File: src/rtl/afifo_pkg.sv
// Shared definitions for the AFIFO read-side drain: FSM state encoding,
// default data width and the legal AFIFO read-latency settings.
package afifo_pkg;

  typedef enum logic [1:0] {
    IDLE = 2'd0,
    RUN  = 2'd1,
    STOP = 2'd2
  } rd_state_t;

  localparam int unsigned DATA_W_DEF = 8;
  localparam int unsigned RD_LAT_MIN = 0;
  localparam int unsigned RD_LAT_MAX = 1;

  // True when the AFIFO read latency is one the drain knows how to track
  function automatic logic rd_lat_legal(input int unsigned lat);
    return (lat == RD_LAT_MIN) || (lat == RD_LAT_MAX);
  endfunction

endpackage

File: src/rtl/afifo_rd_buf.sv
// Small circular output buffer for the AFIFO drain: push, pop and occupancy.
// The head entry comes straight from the storage registers.
module afifo_rd_buf
  import afifo_pkg::*;
#(
  parameter int unsigned DATA_W = DATA_W_DEF,
  parameter int unsigned DEPTH  = 2
) (
  input  logic                         clk,
  input  logic                         rst,
  input  logic                         push,
  input  logic [DATA_W-1:0]            wdata,
  input  logic                         pop,
  output logic [$clog2(DEPTH+1)-1:0]   occ,
  output logic [DATA_W-1:0]            rdata
);

  localparam int unsigned PTR_W = (DEPTH > 1) ? $clog2(DEPTH) : 1;
  localparam int unsigned OCC_W = $clog2(DEPTH + 1);

  logic [DATA_W-1:0] mem [DEPTH];
  logic [PTR_W-1:0]  wptr;
  logic [PTR_W-1:0]  rptr;
  logic              do_pop;

  // Pops on an empty buffer are ignored
  assign do_pop = pop && (occ != '0);

  // Wrap-around pointer increment for a non-power-of-two depth
  function automatic logic [PTR_W-1:0] ptr_inc(input logic [PTR_W-1:0] p);
    return (p == PTR_W'(DEPTH - 1)) ? '0 : p + PTR_W'(1);
  endfunction

  // Storage write, pointer advance and occupancy tracking
  always_ff @(posedge clk) begin
    if (rst) begin
      wptr <= '0;
      rptr <= '0;
      occ  <= '0;
      for (int i = 0; i < int'(DEPTH); i++) begin
        mem[i] <= '0;
      end
    end else begin
      if (push) begin
        mem[wptr] <= wdata;
        wptr      <= ptr_inc(wptr);
      end
      if (do_pop) begin
        rptr <= ptr_inc(rptr);
      end
      if (push && !do_pop) begin
        occ <= occ + OCC_W'(1);
      end else if (!push && do_pop) begin
        occ <= occ - OCC_W'(1);
      end
    end
  end

  assign rdata = mem[rptr];

  // The credit rule upstream must never let a push land on a full buffer
  a_no_overflow: assert property (@(posedge clk) disable iff (rst)
    !(push && !do_pop && (occ == OCC_W'(DEPTH))));

endmodule

File: src/rtl/afifo_rd_drain.sv
// Read-side consumer for the AFIFO read port (rclk domain). Pops words with
// credit-based prefetch, buffers them, and presents a valid/ready stream.
// Optional statistics counters are enabled with `define AFIFO_RD_STATS_EN.
module afifo_rd_drain
  import afifo_pkg::*;
#(
  parameter int unsigned DATA_W      = DATA_W_DEF,
  parameter int unsigned FIFO_RD_LAT = 0
) (
  input  logic              rclk,
  input  logic              rrst,
  input  logic              empty,
  input  logic [DATA_W-1:0] readData,
  output logic              rinc,
  input  logic              en,
  output logic              out_valid,
  output logic [DATA_W-1:0] out_data,
  input  logic              out_ready,
  output logic              busy
`ifdef AFIFO_RD_STATS_EN
  ,
  output logic [31:0]       word_cnt,
  output logic [15:0]       stall_cnt
`endif
);

  localparam int unsigned BUF_DEPTH = FIFO_RD_LAT + 2;
  localparam int unsigned OCC_W     = $clog2(BUF_DEPTH + 1);
  localparam int unsigned CRD_W     = OCC_W + 1;

  rd_state_t         state;
  rd_state_t         state_nx;
  logic [OCC_W-1:0]  occ;
  logic              inflight;
  logic              push;
  logic              pop;
  logic [CRD_W-1:0]  pending;
  logic              credit_ok;

  // A read is allowed only while a buffer slot is reserved for its data
  assign pending   = CRD_W'(occ) + CRD_W'(inflight);
  assign credit_ok = pending < CRD_W'(BUF_DEPTH);
  assign rinc      = !rrst && (state == RUN) && !empty && credit_ok;

  // Track reads whose data has not yet reached the buffer
  if (FIFO_RD_LAT == 0) begin : g_lat0
    assign inflight = 1'b0;
    assign push     = rinc;
  end else begin : g_lat1
    logic rd_pipe;

    // One-edge delay between rinc and readData becoming valid
    always_ff @(posedge rclk) begin
      if (rrst) begin
        rd_pipe <= 1'b0;
      end else begin
        rd_pipe <= rinc;
      end
    end

    assign inflight = rd_pipe;
    assign push     = rd_pipe;
  end

  assign pop       = out_valid && out_ready;
  assign out_valid = (occ != '0);

  afifo_rd_buf #(
    .DATA_W (DATA_W),
    .DEPTH  (BUF_DEPTH)
  ) u_buf (
    .clk   (rclk),
    .rst   (rrst),
    .push  (push),
    .wdata (readData),
    .pop   (pop),
    .occ   (occ),
    .rdata (out_data)
  );

  // State register and registered busy flag
  always_ff @(posedge rclk) begin
    if (rrst) begin
      state <= IDLE;
      busy  <= 1'b0;
    end else begin
      state <= state_nx;
      busy  <= (state_nx != IDLE);
    end
  end

  // Next-state: STOP holds until every issued read has been delivered
  always_comb begin
    state_nx = state;
    unique case (state)
      IDLE: begin
        if (en) state_nx = RUN;
      end
      RUN: begin
        if (!en) state_nx = STOP;
      end
      STOP: begin
        if (en) begin
          state_nx = RUN;
        end else if (!inflight && (occ == '0)) begin
          state_nx = IDLE;
        end
      end
      default: state_nx = IDLE;
    endcase
  end

`ifdef AFIFO_RD_STATS_EN
  // Saturating delivered-word and downstream-stall counters
  always_ff @(posedge rclk) begin
    if (rrst) begin
      word_cnt  <= '0;
      stall_cnt <= '0;
    end else begin
      if (out_valid && out_ready && (word_cnt != '1)) begin
        word_cnt <= word_cnt + 32'd1;
      end
      if (out_valid && !out_ready && (stall_cnt != '1)) begin
        stall_cnt <= stall_cnt + 16'd1;
      end
    end
  end
`endif

  // Only read latencies of zero or one cycle are supported
  a_lat_legal: assert property (@(posedge rclk) rd_lat_legal(FIFO_RD_LAT));

endmodule
File: config.mk
export PLATFORM = asap7
export DESIGN_NAME = afifo_rd_drain
export DESIGN_NICKNAME = d
export VERILOG_FILES = /design/src/rtl/afifo_pkg.sv /design/src/rtl/afifo_rd_buf.sv /design/src/rtl/afifo_rd_drain.sv
export SDC_FILE = /design/constraint.sdc
export NUM_CORES = 1
export LEC_CHECK = 0
export BUFFER_PORTS_ARGS = -buffer_cell BUFx2_ASAP7_75t_R
export CAP_MARGIN = 40
export CORE_ASPECT_RATIO = 1.25
export CORE_MARGIN = 0.75
export CORE_UTILIZATION = 59
export CORNER = WC
export DETAILED_ROUTE_END_ITERATION = 12
export PLACE_DENSITY_LB_ADDON = 0.2
export SETUP_SLACK_MARGIN = 15.0
export SLEW_MARGIN = 20
export SYNTH_ARGS = -nofsm -noshare
export SYNTH_HDL_FRONTEND = slang
export SYNTH_SLANG_ARGS = --single-unit
File: constraint.sdc
# times in ps, capacitances in fF
create_clock -name rclk -period 565 [get_ports rclk]
set_input_delay 28.25 -clock rclk [delete_from_list [all_inputs] [get_ports rclk]]
set_output_delay 28.25 -clock rclk [all_outputs]
set_load 3 [all_outputs]
==> impl_metrics.tcl, run 1 <==
set metrics [dict create \
    drive_gt1_frac 0.562 \
    coreArea_sq_um 26.6 \
    r2r-end "u_buf.mem[0][1]" \
    max_stage_delay_ps 114 \
    rr_worst_depth 4 \
    ys_seq_area_frac 0.426 \
    dpl.hpwl_microns 179 \
    status "finished clean" \
    grt_pass1_vias 1093 \
    critPathMostFrequentCell "INVx2" \
    m3_length_microns 127 \
    grt_usage 0.0745 \
    rsz0062_at_grt "false" \
    peakVddDrop_v 0.00190 \
    hold_violations 0 \
    cp_slowest_cell "DFFHQNx1" \
    synth_seq_cells 24 \
    drtIter0Drc 8 \
    syn_area_sq_um 16.4 \
    die_h_microns 7.40 \
    cap_viol_max_count 0 \
    die_w_microns 6.22 \
    routabilityCongestion 0.516 \
    setup-violations-final 0 \
    crit_fanout 11 \
    seqCellArea_sq_um 7.00 \
    clock_sinks 24 \
    dieArea_sq_um 46.0 \
    cts_tree "built" \
    clock.fmax_mhz 2440 \
    worstPathCellList "INVx2, OR5x2, INVx2, BUFx2" \
    wl_per_cell_microns 1.26 \
    io_pins 24 \
    cts_inserted_buffers 3 \
    fp-row-count 21 \
    clk-insertion-delay-late_ps 74 \
    final_cell_mix "BUFx2 (37), DFFHQNx1 (24), OA21x2 (19)" \
    pwr_density_cell_nw_per_um2 3620 \
    synth_area_per_cell_sq_um 0.131 \
    slew_headroom 0.331 \
    wl_microns 245 \
    synth_cell_types 21 \
    synth_compound_area_frac 0.320 \
    diodes 0 \
    min_path_type "primary input to flop" \
    reg2reg_from "u_buf.wptr" \
    maxSlewViolCount 0 \
    yosys.area_share.simple 0.148 \
    synth_xor_xnor_area_share 0 \
    hold_buffers 11 \
    synth_cells 125 \
    worst_setup_path_end_kind "output port" \
    p_leak_nw 268 \
    hold_slack_ps 5.17 \
    initial_utilization 0.617 \
    synth_comb_area_leader "compound AO/OA/AOI/OAI gates" \
    crit_path_start "u_buf.occ[1]" \
    grt_max_degree 17 \
    cts_htree_levels 1 \
    crit_type "flop to output port" \
    path_clk_slew_ps 60 \
    fin_ws_ps 155 \
    route.m4.wl_microns 17 \
    area_delta_synth_final_pct 18.5 \
    r2r_slack_ps 193 \
    synth_fp_nets 138 \
    drc_errors 0 \
    antenna_left 0 \
    arrival_ps 381 \
    required_ps 537 \
    cts_resized 0 \
    timing.final.crit_share 0.725 \
    fin_nets 167 \
    total_power_uw 70.5 \
    fin_crit_ps 410 \
    cp.depth 4 \
    cts_setup_buffers 0 \
    synthAdderAreaFrac 0 \
    skew_ps 8.63 \
    grt_first_pass_wirelength_microns 419 \
    fillers 157 \
    wl_m2_microns 89 \
    clk_path_buf_depth 2 \
    root_buffer "BUFx2" \
    final_common_cell "BUFx2" \
    worst_setup_path_start_kind "flop" \
    endpoint "rinc" \
    firstDrtPassIters 3 \
    dr_total_vias 1103 \
    worst-path-buf-inv 3 \
    worst_slew_pin_slew_ps 214 \
    multiInputGateArea_sq_um 7.70 \
    yosys_warnings 1 \
    via_per_inst 5.66 \
    tns_ps 0 \
    portBuffers 23 \
    grt.overflow.total 0 \
    post-place-ws_ps 205 \
    critPathTopFamily "flip-flops" \
]
## final cells by class
| cell class | count | area share |
|---|---|---|
| flip-flops and latches | 24 | 0.359 |
| well taps | 42 | 0.0629 |
| multi-input cells | 74 | 0.395 |
| clock inverters | 1 | 0.00374 |
| clock buffers | 3 | 0.0112 |
| repair buffers | 34 | 0.127 |
| inverters | 17 | 0.0404 |
## kinds of logic (layout without fill, tap and decap cells)
kind of cell,count (synthesis),after routing
buf+inv,27,55
compound gates,49,49
flops,24,24
simple gates,25,25
## how the worst min path moves through the flow
| stage | start | to | slack, ps | cells after the start |
|---|---|---|---|---|
| 5_1_grt | out_ready | u_buf.occ[1] | 0.5 | 3 |
| 2_1_floorplan | en | state[1] | 45 | 2 |
| 3_5_place_dp | en | state[1] | 73 | 3 |
| 3_3_place_gp | en | state[1] | 71 | 3 |
| 6_report | rrst | u_buf.occ[1] | 5 | 2 |
| 4_1_cts | out_ready | u_buf.occ[1] | 2 | 3 |
## metrics by stage
stage,area [sq um],util,instances
6_report,19.5,0.731,195
3_5_place_dp,18.4,0.690,180
3_3_place_gp,18.4,0.690,180
4_1_cts,19.5,0.731,195
2_1_floorplan,16.4,-,125
5_1_grt,19.5,0.731,195
## layer usage
layer | global-route usage | part of all wire | vias to the layer above
M7 | 0 | 0 | -
M6 | 0 | 0 | 0
M5 | 0.0308 | 0.041 | 0
M4 | 0.0237 | 0.069 | 15
M3 | 0.160 | 0.52 | 43
M2 | 0.147 | 0.36 | 569
M1 | - | - | 476
## worst reg2reg max path, stage delays in order, from the launching register on
cell and delay (ps):
DFFHQNx1 141, NAND2x1 25, OR4x2 121, OAI21x1 27, OA21x2 36
## cell usage after synthesis (all sizes together)
cell type   n  area [sq um]
OA21       19          1.94
NOR2        1         0.146
AOI21       2         0.233
AND3        3         0.262
OAI21       8         0.933
BUF        10         0.948
OA211      10          1.17
OR4         2         0.219
OR5         2         0.248
NOR3        1         0.160
OR2         2         0.175
NAND2      11         0.962
AND2        3         0.262
DFFHQN     24          7.00
AO21       10         0.991
INV        17         0.787
## where the power goes
part	internal [mW]	switching [mW]	total, mW
Combinational	0.00602	0.00513	0.0114
Clock	0.00494	0.0117	0.0167
Sequential	0.0410	0.00134	0.0424
Total	0.0520	0.0182	0.0705
## flip-flops by register name, summed over array words and instances, names as in the netlist, named ones only
name        count
u_buf.occ       2
busy            1
u_buf.rptr      1
state           2
u_buf.mem      16
u_buf.wptr      1
(Power assumes the default switching activity.)
==> inputs of run 2 (changes only) <==
--- a/config.mk
+++ b/config.mk
@@ -5,11 +5,12 @@
 export SDC_FILE = /design/constraint.sdc
 export NUM_CORES = 1
 export LEC_CHECK = 0
+export ABC_AREA = 1
 export BUFFER_PORTS_ARGS = -buffer_cell BUFx2_ASAP7_75t_R
 export CAP_MARGIN = 40
 export CORE_ASPECT_RATIO = 1.25
 export CORE_MARGIN = 0.75
-export CORE_UTILIZATION = 59
+export CORE_UTILIZATION = 49
 export CORNER = WC
 export DETAILED_ROUTE_END_ITERATION = 12
 export PLACE_DENSITY_LB_ADDON = 0.2
==> constraint.sdc (replaced) <==
# times in ps, capacitances in fF
create_clock -name rclk -period 330 [get_ports rclk]
set_input_delay 16.5 -clock rclk [delete_from_list [all_inputs] [get_ports rclk]]
set_output_delay 16.5 -clock rclk [all_outputs]
set_load 3 [all_outputs]
==> run 2 against run 1 <==
Net effect: largest power group unchanged; sequential share of layout area shrank 4.5 points; non-clock buffer count grew 22; routed wire length grew 7.3%; first-iteration DRC count grew to 2.6 times the previous value; hold slack gained 11 ps; power grew 86%; flip-flop and latch count is the same; combinational power grew 140%; critical endpoint is now out_data[4]; utilization shrank 3.3 points; critical path depth is the same; critical path type unchanged; register-to-register slack lost 160 ps.
==> impl_metrics.tcl, run 2 <==
set metrics [dict create \
    slew_headroom 0.743 \
    multiInputGateArea_sq_um 7.84 \
    r2r-end "u_buf.mem[0][2]" \
    worst_slew_pin_slew_ps 82.2 \
    min_path_cells 4 \
    min_path_type "primary input to flop" \
    dominantRegCellSynth "DFFHQNx1" \
    diodes 0 \
    synth_area_per_cell_sq_um 0.141 \
    seqCellArea_sq_um 7.00 \
    antenna_left 0 \
    rsz0062_at_grt "true" \
    p_comb_frac 0.206 \
    r2r_slack_ps 30 \
    io_pins 24 \
    cts_tree "built" \
    fin_crit_ps 312 \
    reg.largest.list "u_buf.mem x16, state x2, u_buf.occ x2" \
    fp-row-count 23 \
    tns_ps 0 \
    synth_top_area_share 0.424 \
    fin_ws_ps 17.6 \
    required_ps 314 \
    arrival_ps 296 \
    root_buffer "BUFx2" \
    pwr_density_cell_nw_per_um2 5880 \
    ys_seq_area_frac 0.424 \
    initial_utilization 0.518 \
    area_delta_synth_final_pct 34.9 \
    top_register "u_buf.mem" \
    fin_nets 188 \
    clkPwrFrac 0.241 \
    peakVddDrop_v 0.00462 \
    clk-insertion-delay-late_ps 72 \
    final_cell_mix "BUFx2 (47), INVx1 (25), DFFHQNx1 (24)" \
    synthArstFlopShare 0 \
    drc_errors 0 \
    synth_cell_types 19 \
    holdCritStartpoint "out_ready" \
    cap_viol_max_count 0 \
    grt_usage 0.0651 \
    rr_worst_depth 6 \
    wl_microns 263 \
    internal_power_uw 94.6 \
    grt_first_pass_wirelength_microns 442 \
    clock_sinks 24 \
    final_common_cell "BUFx2" \
    firstDrtPassIters 2 \
    grt_max_degree 17 \
    cts_inserted_buffers 3 \
    portBuffers 23 \
    die_w_microns 6.69 \
    synthTopCellsByArea "DFFHQNx1 (42%), OAI22x1 (14%), INVx1 (6.6%), AO21x1 (5.3%), NOR2x1 (5.3%)" \
    grt_pass1_vias 1075 \
    drtIter0Drc 21 \
    clock.fmax_mhz 3200 \
    worst_setup_path_start_kind "flop" \
    fillers 185 \
    p_switching_uw 36.0 \
    maxSlewViolCount 0 \
    clk_path_buf_depth 2 \
    largest_reg_flops 16 \
    synth_seq_cells 24 \
    grt.overflow.total 0 \
    syn_area_sq_um 16.5 \
    worst_setup_path_end_kind "output port" \
    p_seq_frac 0.554 \
    path_clk_slew_ps 61 \
    via_per_inst 5.02 \
    coreArea_sq_um 31.9 \
    ys_top_cells_by_count "INVx1 (25), DFFHQNx1 (24), OAI22x1 (16)" \
    routabilityCongestion 0.497 \
    route.m4.wl_microns 15 \
    dr_total_vias 1104 \
    timing.final.crit_share 0.947 \
    synth_top_cell_by_area "DFFHQNx1" \
    synth_cells 117 \
    m3_length_microns 145 \
    drive_gt1_frac 0.437 \
    skew_ps 7.13 \
    post-place-ws_ps 25.0 \
    yosysMostFrequentCell "INVx1" \
    cts_htree_levels 1 \
    dieArea_sq_um 53.4 \
    crit_fanout 16 \
    setup-violations-final 0 \
    crit_type "flop to output port" \
    dpl.hpwl_microns 194 \
    die_h_microns 7.99 \
    p_leak_nw 282 \
    synth_fp_nets 130 \
    yosys_warnings 1 \
    swShare 0.275 \
    reg2reg_from "u_buf.occ[1]" \
    hold_violations 0 \
    wl_m2_microns 90 \
    wl_per_cell_microns 1.20 \
    status "finished clean" \
]
-- run 2: cell count changes after synthesis, sizes merged, moves of 7 or more --
cell,previous run,this run
BUF,10,3
NOR2,1,12
OA211,10,0
INV,17,27
OAI22,0,16
OA21,19,3
-- run 2: logic make-up after synthesis --
family                 share of synthesized area
and+or+nand+nor                            0.174
DFF                                        0.424
buffers and inverters                      0.103
AOI/OAI and AO/OA                          0.298
-- run 2: power groups by stage --
| stage | Sequential, mW | Combinational [mW] | Clock, mW |
|---|---|---|---|
| 3_3_place_gp | 0.0755 | 0.0204 | 0 |
| 6_report | 0.0724 | 0.0269 | 0.0315 |
| 4_1_cts | 0.0724 | 0.0249 | 0.0322 |
| 2_1_floorplan | 0.0755 | 0.0159 | 0 |
| 3_5_place_dp | 0.0756 | 0.0206 | 0 |
| 5_1_grt | 0.0727 | 0.0283 | 0.0341 |
-- run 2: how the worst max path moves through the flow --
stage,from,end,slack [ps]
finish,flop,out_data[4],18
global route,flop,out_data[4],2
CTS,flop,out_data[0],11
detailed placement,u_buf.occ[1],u_buf.mem[0][2],25
global placement,u_buf.occ[1],u_buf.mem[0][0],28
floorplan,u_buf.occ[1],u_buf.mem[0][0],29
-- run 2: per-layer routing --
layer / vias to the layer above / part of all wire / track usage
M2: 558 / 0.34 / 0.127
M5: 0 / 0.046 / 0.0327
M3: 37 / 0.55 / 0.139
M7: - / 0 / 0
M4: 13 / 0.057 / 0.0164
M1: 496 / - / -
M6: 0 / 0 / 0
-- run 2: area by class of cell --
class / count / area share
Clock buffer: 4 / 0.0151
Inverter: 27 / 0.0583
Multi-Input combinational cell: 63 / 0.353
Sequential cell: 24 / 0.315
Tap cell: 46 / 0.0603
Timing Repair Buffer: 56 / 0.199
-- run 2: through the flow --
step / power, mW / hold WS, ps / cells / utilization / cell area, sq um
after floorplan: 0.0914 / 14.5 / 117 / - / 16.5
after detailed placement: 0.0962 / 45.0 / 185 / 0.604 / 19.2
after global placement: 0.0960 / 42.8 / 185 / 0.604 / 19.2
after global routing: 0.135 / 12.1 / 220 / 0.698 / 22.2
after CTS: 0.130 / 21.3 / 214 / 0.674 / 21.5
final: 0.131 / 16.1 / 220 / 0.698 / 22.2
-- run 2: critical path, stage by stage, from the launching register on --
cell and delay, ps:
DFFHQNx1 91, BUFx6f 42, NOR2x1 19, AO21x1 34, BUFx2 36
-- run 2: timing repair --
action                     in CTS  in global routing
hold buffers                   22                  0
gates resized for setup         4                  8
setup buffers                   3                  6
setup endpoints to repair      13                 27
pin swaps                       1                  5
hold endpoints to repair       21                  0
==> inputs of run 3 (changes only) <==
--- a/config.mk
+++ b/config.mk
@@ -8,10 +8,14 @@
 export ABC_AREA = 1
 export BUFFER_PORTS_ARGS = -buffer_cell BUFx2_ASAP7_75t_R
 export CAP_MARGIN = 40
+export CELL_PAD_IN_SITES_DETAIL_PLACEMENT = 0
+export CELL_PAD_IN_SITES_GLOBAL_PLACEMENT = 1
 export CORE_ASPECT_RATIO = 1.25
 export CORE_MARGIN = 0.75
-export CORE_UTILIZATION = 49
+export CORE_UTILIZATION = 41
 export CORNER = WC
+export CTS_BUF_LIST = BUFx4_ASAP7_75t_R
+export CTS_CLUSTER_DIAMETER = 5
 export DETAILED_ROUTE_END_ITERATION = 12
 export PLACE_DENSITY_LB_ADDON = 0.2
 export SETUP_SLACK_MARGIN = 15.0
==> run 3 against run 2 <==
Net effect: power is 2.4% lower; hold slack worse by 15 ps; critical path type unchanged; via count is 5.3% lower; largest power group unchanged; critical endpoint is now out_data[0].
==> impl_metrics.tcl, run 3 (same netlist as run 2, synthesis figures left out) <==
set metrics [dict create \
    status "finished clean" \
    reg.largest.list "u_buf.mem x16, state x2, u_buf.occ x2" \
    skew_ps 3.66 \
    r2r-end "u_buf.wptr" \
    worstPathCellList "BUFx6f, NOR2x1, AO21x1, BUFx2" \
    die_h_microns 8.59 \
    grt_usage 0.0513 \
    dr_total_vias 1046 \
    cap_viol_max_count 0 \
    reg2reg_from "state[0]" \
    seqCellArea_sq_um 7.00 \
    fp-row-count 26 \
    post-place-ws_ps 25.9 \
    worst_setup_path_end_kind "output port" \
    clock_sinks 24 \
    antenna_left 0 \
    hold_violations 0 \
    wl_per_cell_microns 1.15 \
    via_per_inst 4.93 \
    post-route-util 0.537 \
    setup-violations-final 0 \
    fin_ws_ps 14.9 \
    maxSlewViolCount 0 \
    rsz0062_at_grt "true" \
    clock.fmax_mhz 3170 \
    rr_worst_depth 5 \
    area_delta_synth_final_pct 28.4 \
    fin_nets 175 \
    min_path_type "primary input to flop" \
    cp_slowest_cell "DFFHQNx1" \
    drive_gt1_frac 0.388 \
    routabilityCongestion 0.492 \
    crit_fanout 16 \
    top_register "u_buf.mem" \
    diodes 0 \
    multiInputGateArea_sq_um 7.84 \
    grt_max_degree 17 \
    required_ps 314 \
    timing.final.crit_share 0.955 \
    dp.cells 191 \
    grt_first_pass_wirelength_microns 413 \
    die_w_microns 7.17 \
    cts_inserted_buffers 3 \
    layoutNonFillerInstCount 212 \
    tns_ps 0 \
    coreArea_sq_um 39.4 \
    total_power_uw 128 \
    worst_setup_path_start_kind "flop" \
    firstDrtPassIters 2 \
    largest_reg_flops 16 \
    clk-insertion-delay-late_ps 75 \
    slew_headroom 0.742 \
    fin_crit_ps 315 \
    drc_errors 0 \
    grt.overflow.total 0 \
    drtIter0Drc 27 \
    crit_type "flop to output port" \
    pwr_density_cell_nw_per_um2 6030 \
    grt_pass1_vias 1077 \
    portBuffers 23 \
    path_clk_slew_ps 36 \
    io_pins 24 \
    arrival_ps 299 \
    final_cell_mix "BUFx2 (42), INVx1 (25), DFFHQNx1 (24)" \
    wl_microns 244 \
    r2r_slack_ps 30 \
    clk_path_buf_depth 2 \
    p_leak_nw 256 \
    root_buffer "BUFx4" \
    worst_slew_pin_slew_ps 82.4 \
    endpoint "out_data[0]" \
    cts_htree_levels 1 \
    dieArea_sq_um 61.6 \
    initial_utilization 0.418 \
    max_stage_delay_ps 84 \
    peakVddDrop_v 0.00290 \
    dpl.hpwl_microns 191 \
    final_common_cell "BUFx2" \
    cts_tree "built" \
    fillers 219 \
]
run 3: cell count changes in the layout (fill, tap and decap cells not counted), sizes merged:
cell,change
BUF,-14
run 3: how the worst min path moves through the flow:
| stage | cells past startpoint | endpoint | start | slack (ps) |
|---|---|---|---|---|
| 2_1_floorplan | 1 | state[1] | en | 15 |
| 3_3_place_gp | 2 | state[1] | en | 43 |
| 3_5_place_dp | 2 | state[1] | en | 43 |
| 5_1_grt | 4 | u_buf.mem[1][3] | readData[3] | 1 |
| 4_1_cts | 4 | u_buf.mem[1][1] | readData[1] | 0.6 |
| 6_report | 4 | u_buf.mem[0][6] | readData[6] | 1 |
run 3: where the power goes:
part	total [mW]	internal [mW]	leakage, nW	switching [mW]
Clock	0.0313	0.0129	4.95	0.0183
Combinational	0.0238	0.0101	189	0.0136
Sequential	0.0725	0.0706	62.1	0.00181
Total	0.128	0.0936	256	0.0337
run 3: routing by layer:
| metal | wire length [microns] | GRT usage | vias up |
|---|---|---|---|
| M4 | 12 | 0.0167 | 14 |
| M7 | 0 | 0 | - |
| M1 | - | - | 469 |
| M6 | 0 | 0 | 0 |
| M5 | 6 | 0.0196 | 0 |
| M3 | 132 | 0.110 | 24 |
| M2 | 94 | 0.0999 | 539 |
run 3: worst max-delay path: cells and delay by family, from the launching register on:
| kind | cells | cell delay (ps) |
|---|---|---|
| DFF | 1 | 84 |
| and+or+nand+nor | 1 | 24 |
| buffers and inverters | 2 | 78 |
| AOI/OAI and AO/OA | 1 | 34 |
run 3: repair_timing:
item,in CTS,in global routing
gates resized for setup,4,1
setup buffers,3,1
endpoints found under the setup margin,9,11
hold buffers,12,2
pin swaps,1,1
endpoints found under the hold margin,20,3
run 3: area by class of cell:
class,instances,area share
Multi-Input combinational cell,63,0.371
Sequential cell,24,0.331
Clock buffer,3,0.0145
Timing Repair Buffer,43,0.152
Tap cell,52,0.0716
Inverter,27,0.0613
run 3: through the flow:
stage	area, sq um	hold slack [ps]
after floorplan	16.5	14.5
after global placement	19.4	42.7
after CTS	20.9	0.609
final	21.2	1.47
after global routing	21.2	1.07
after detailed placement	19.4	43.2
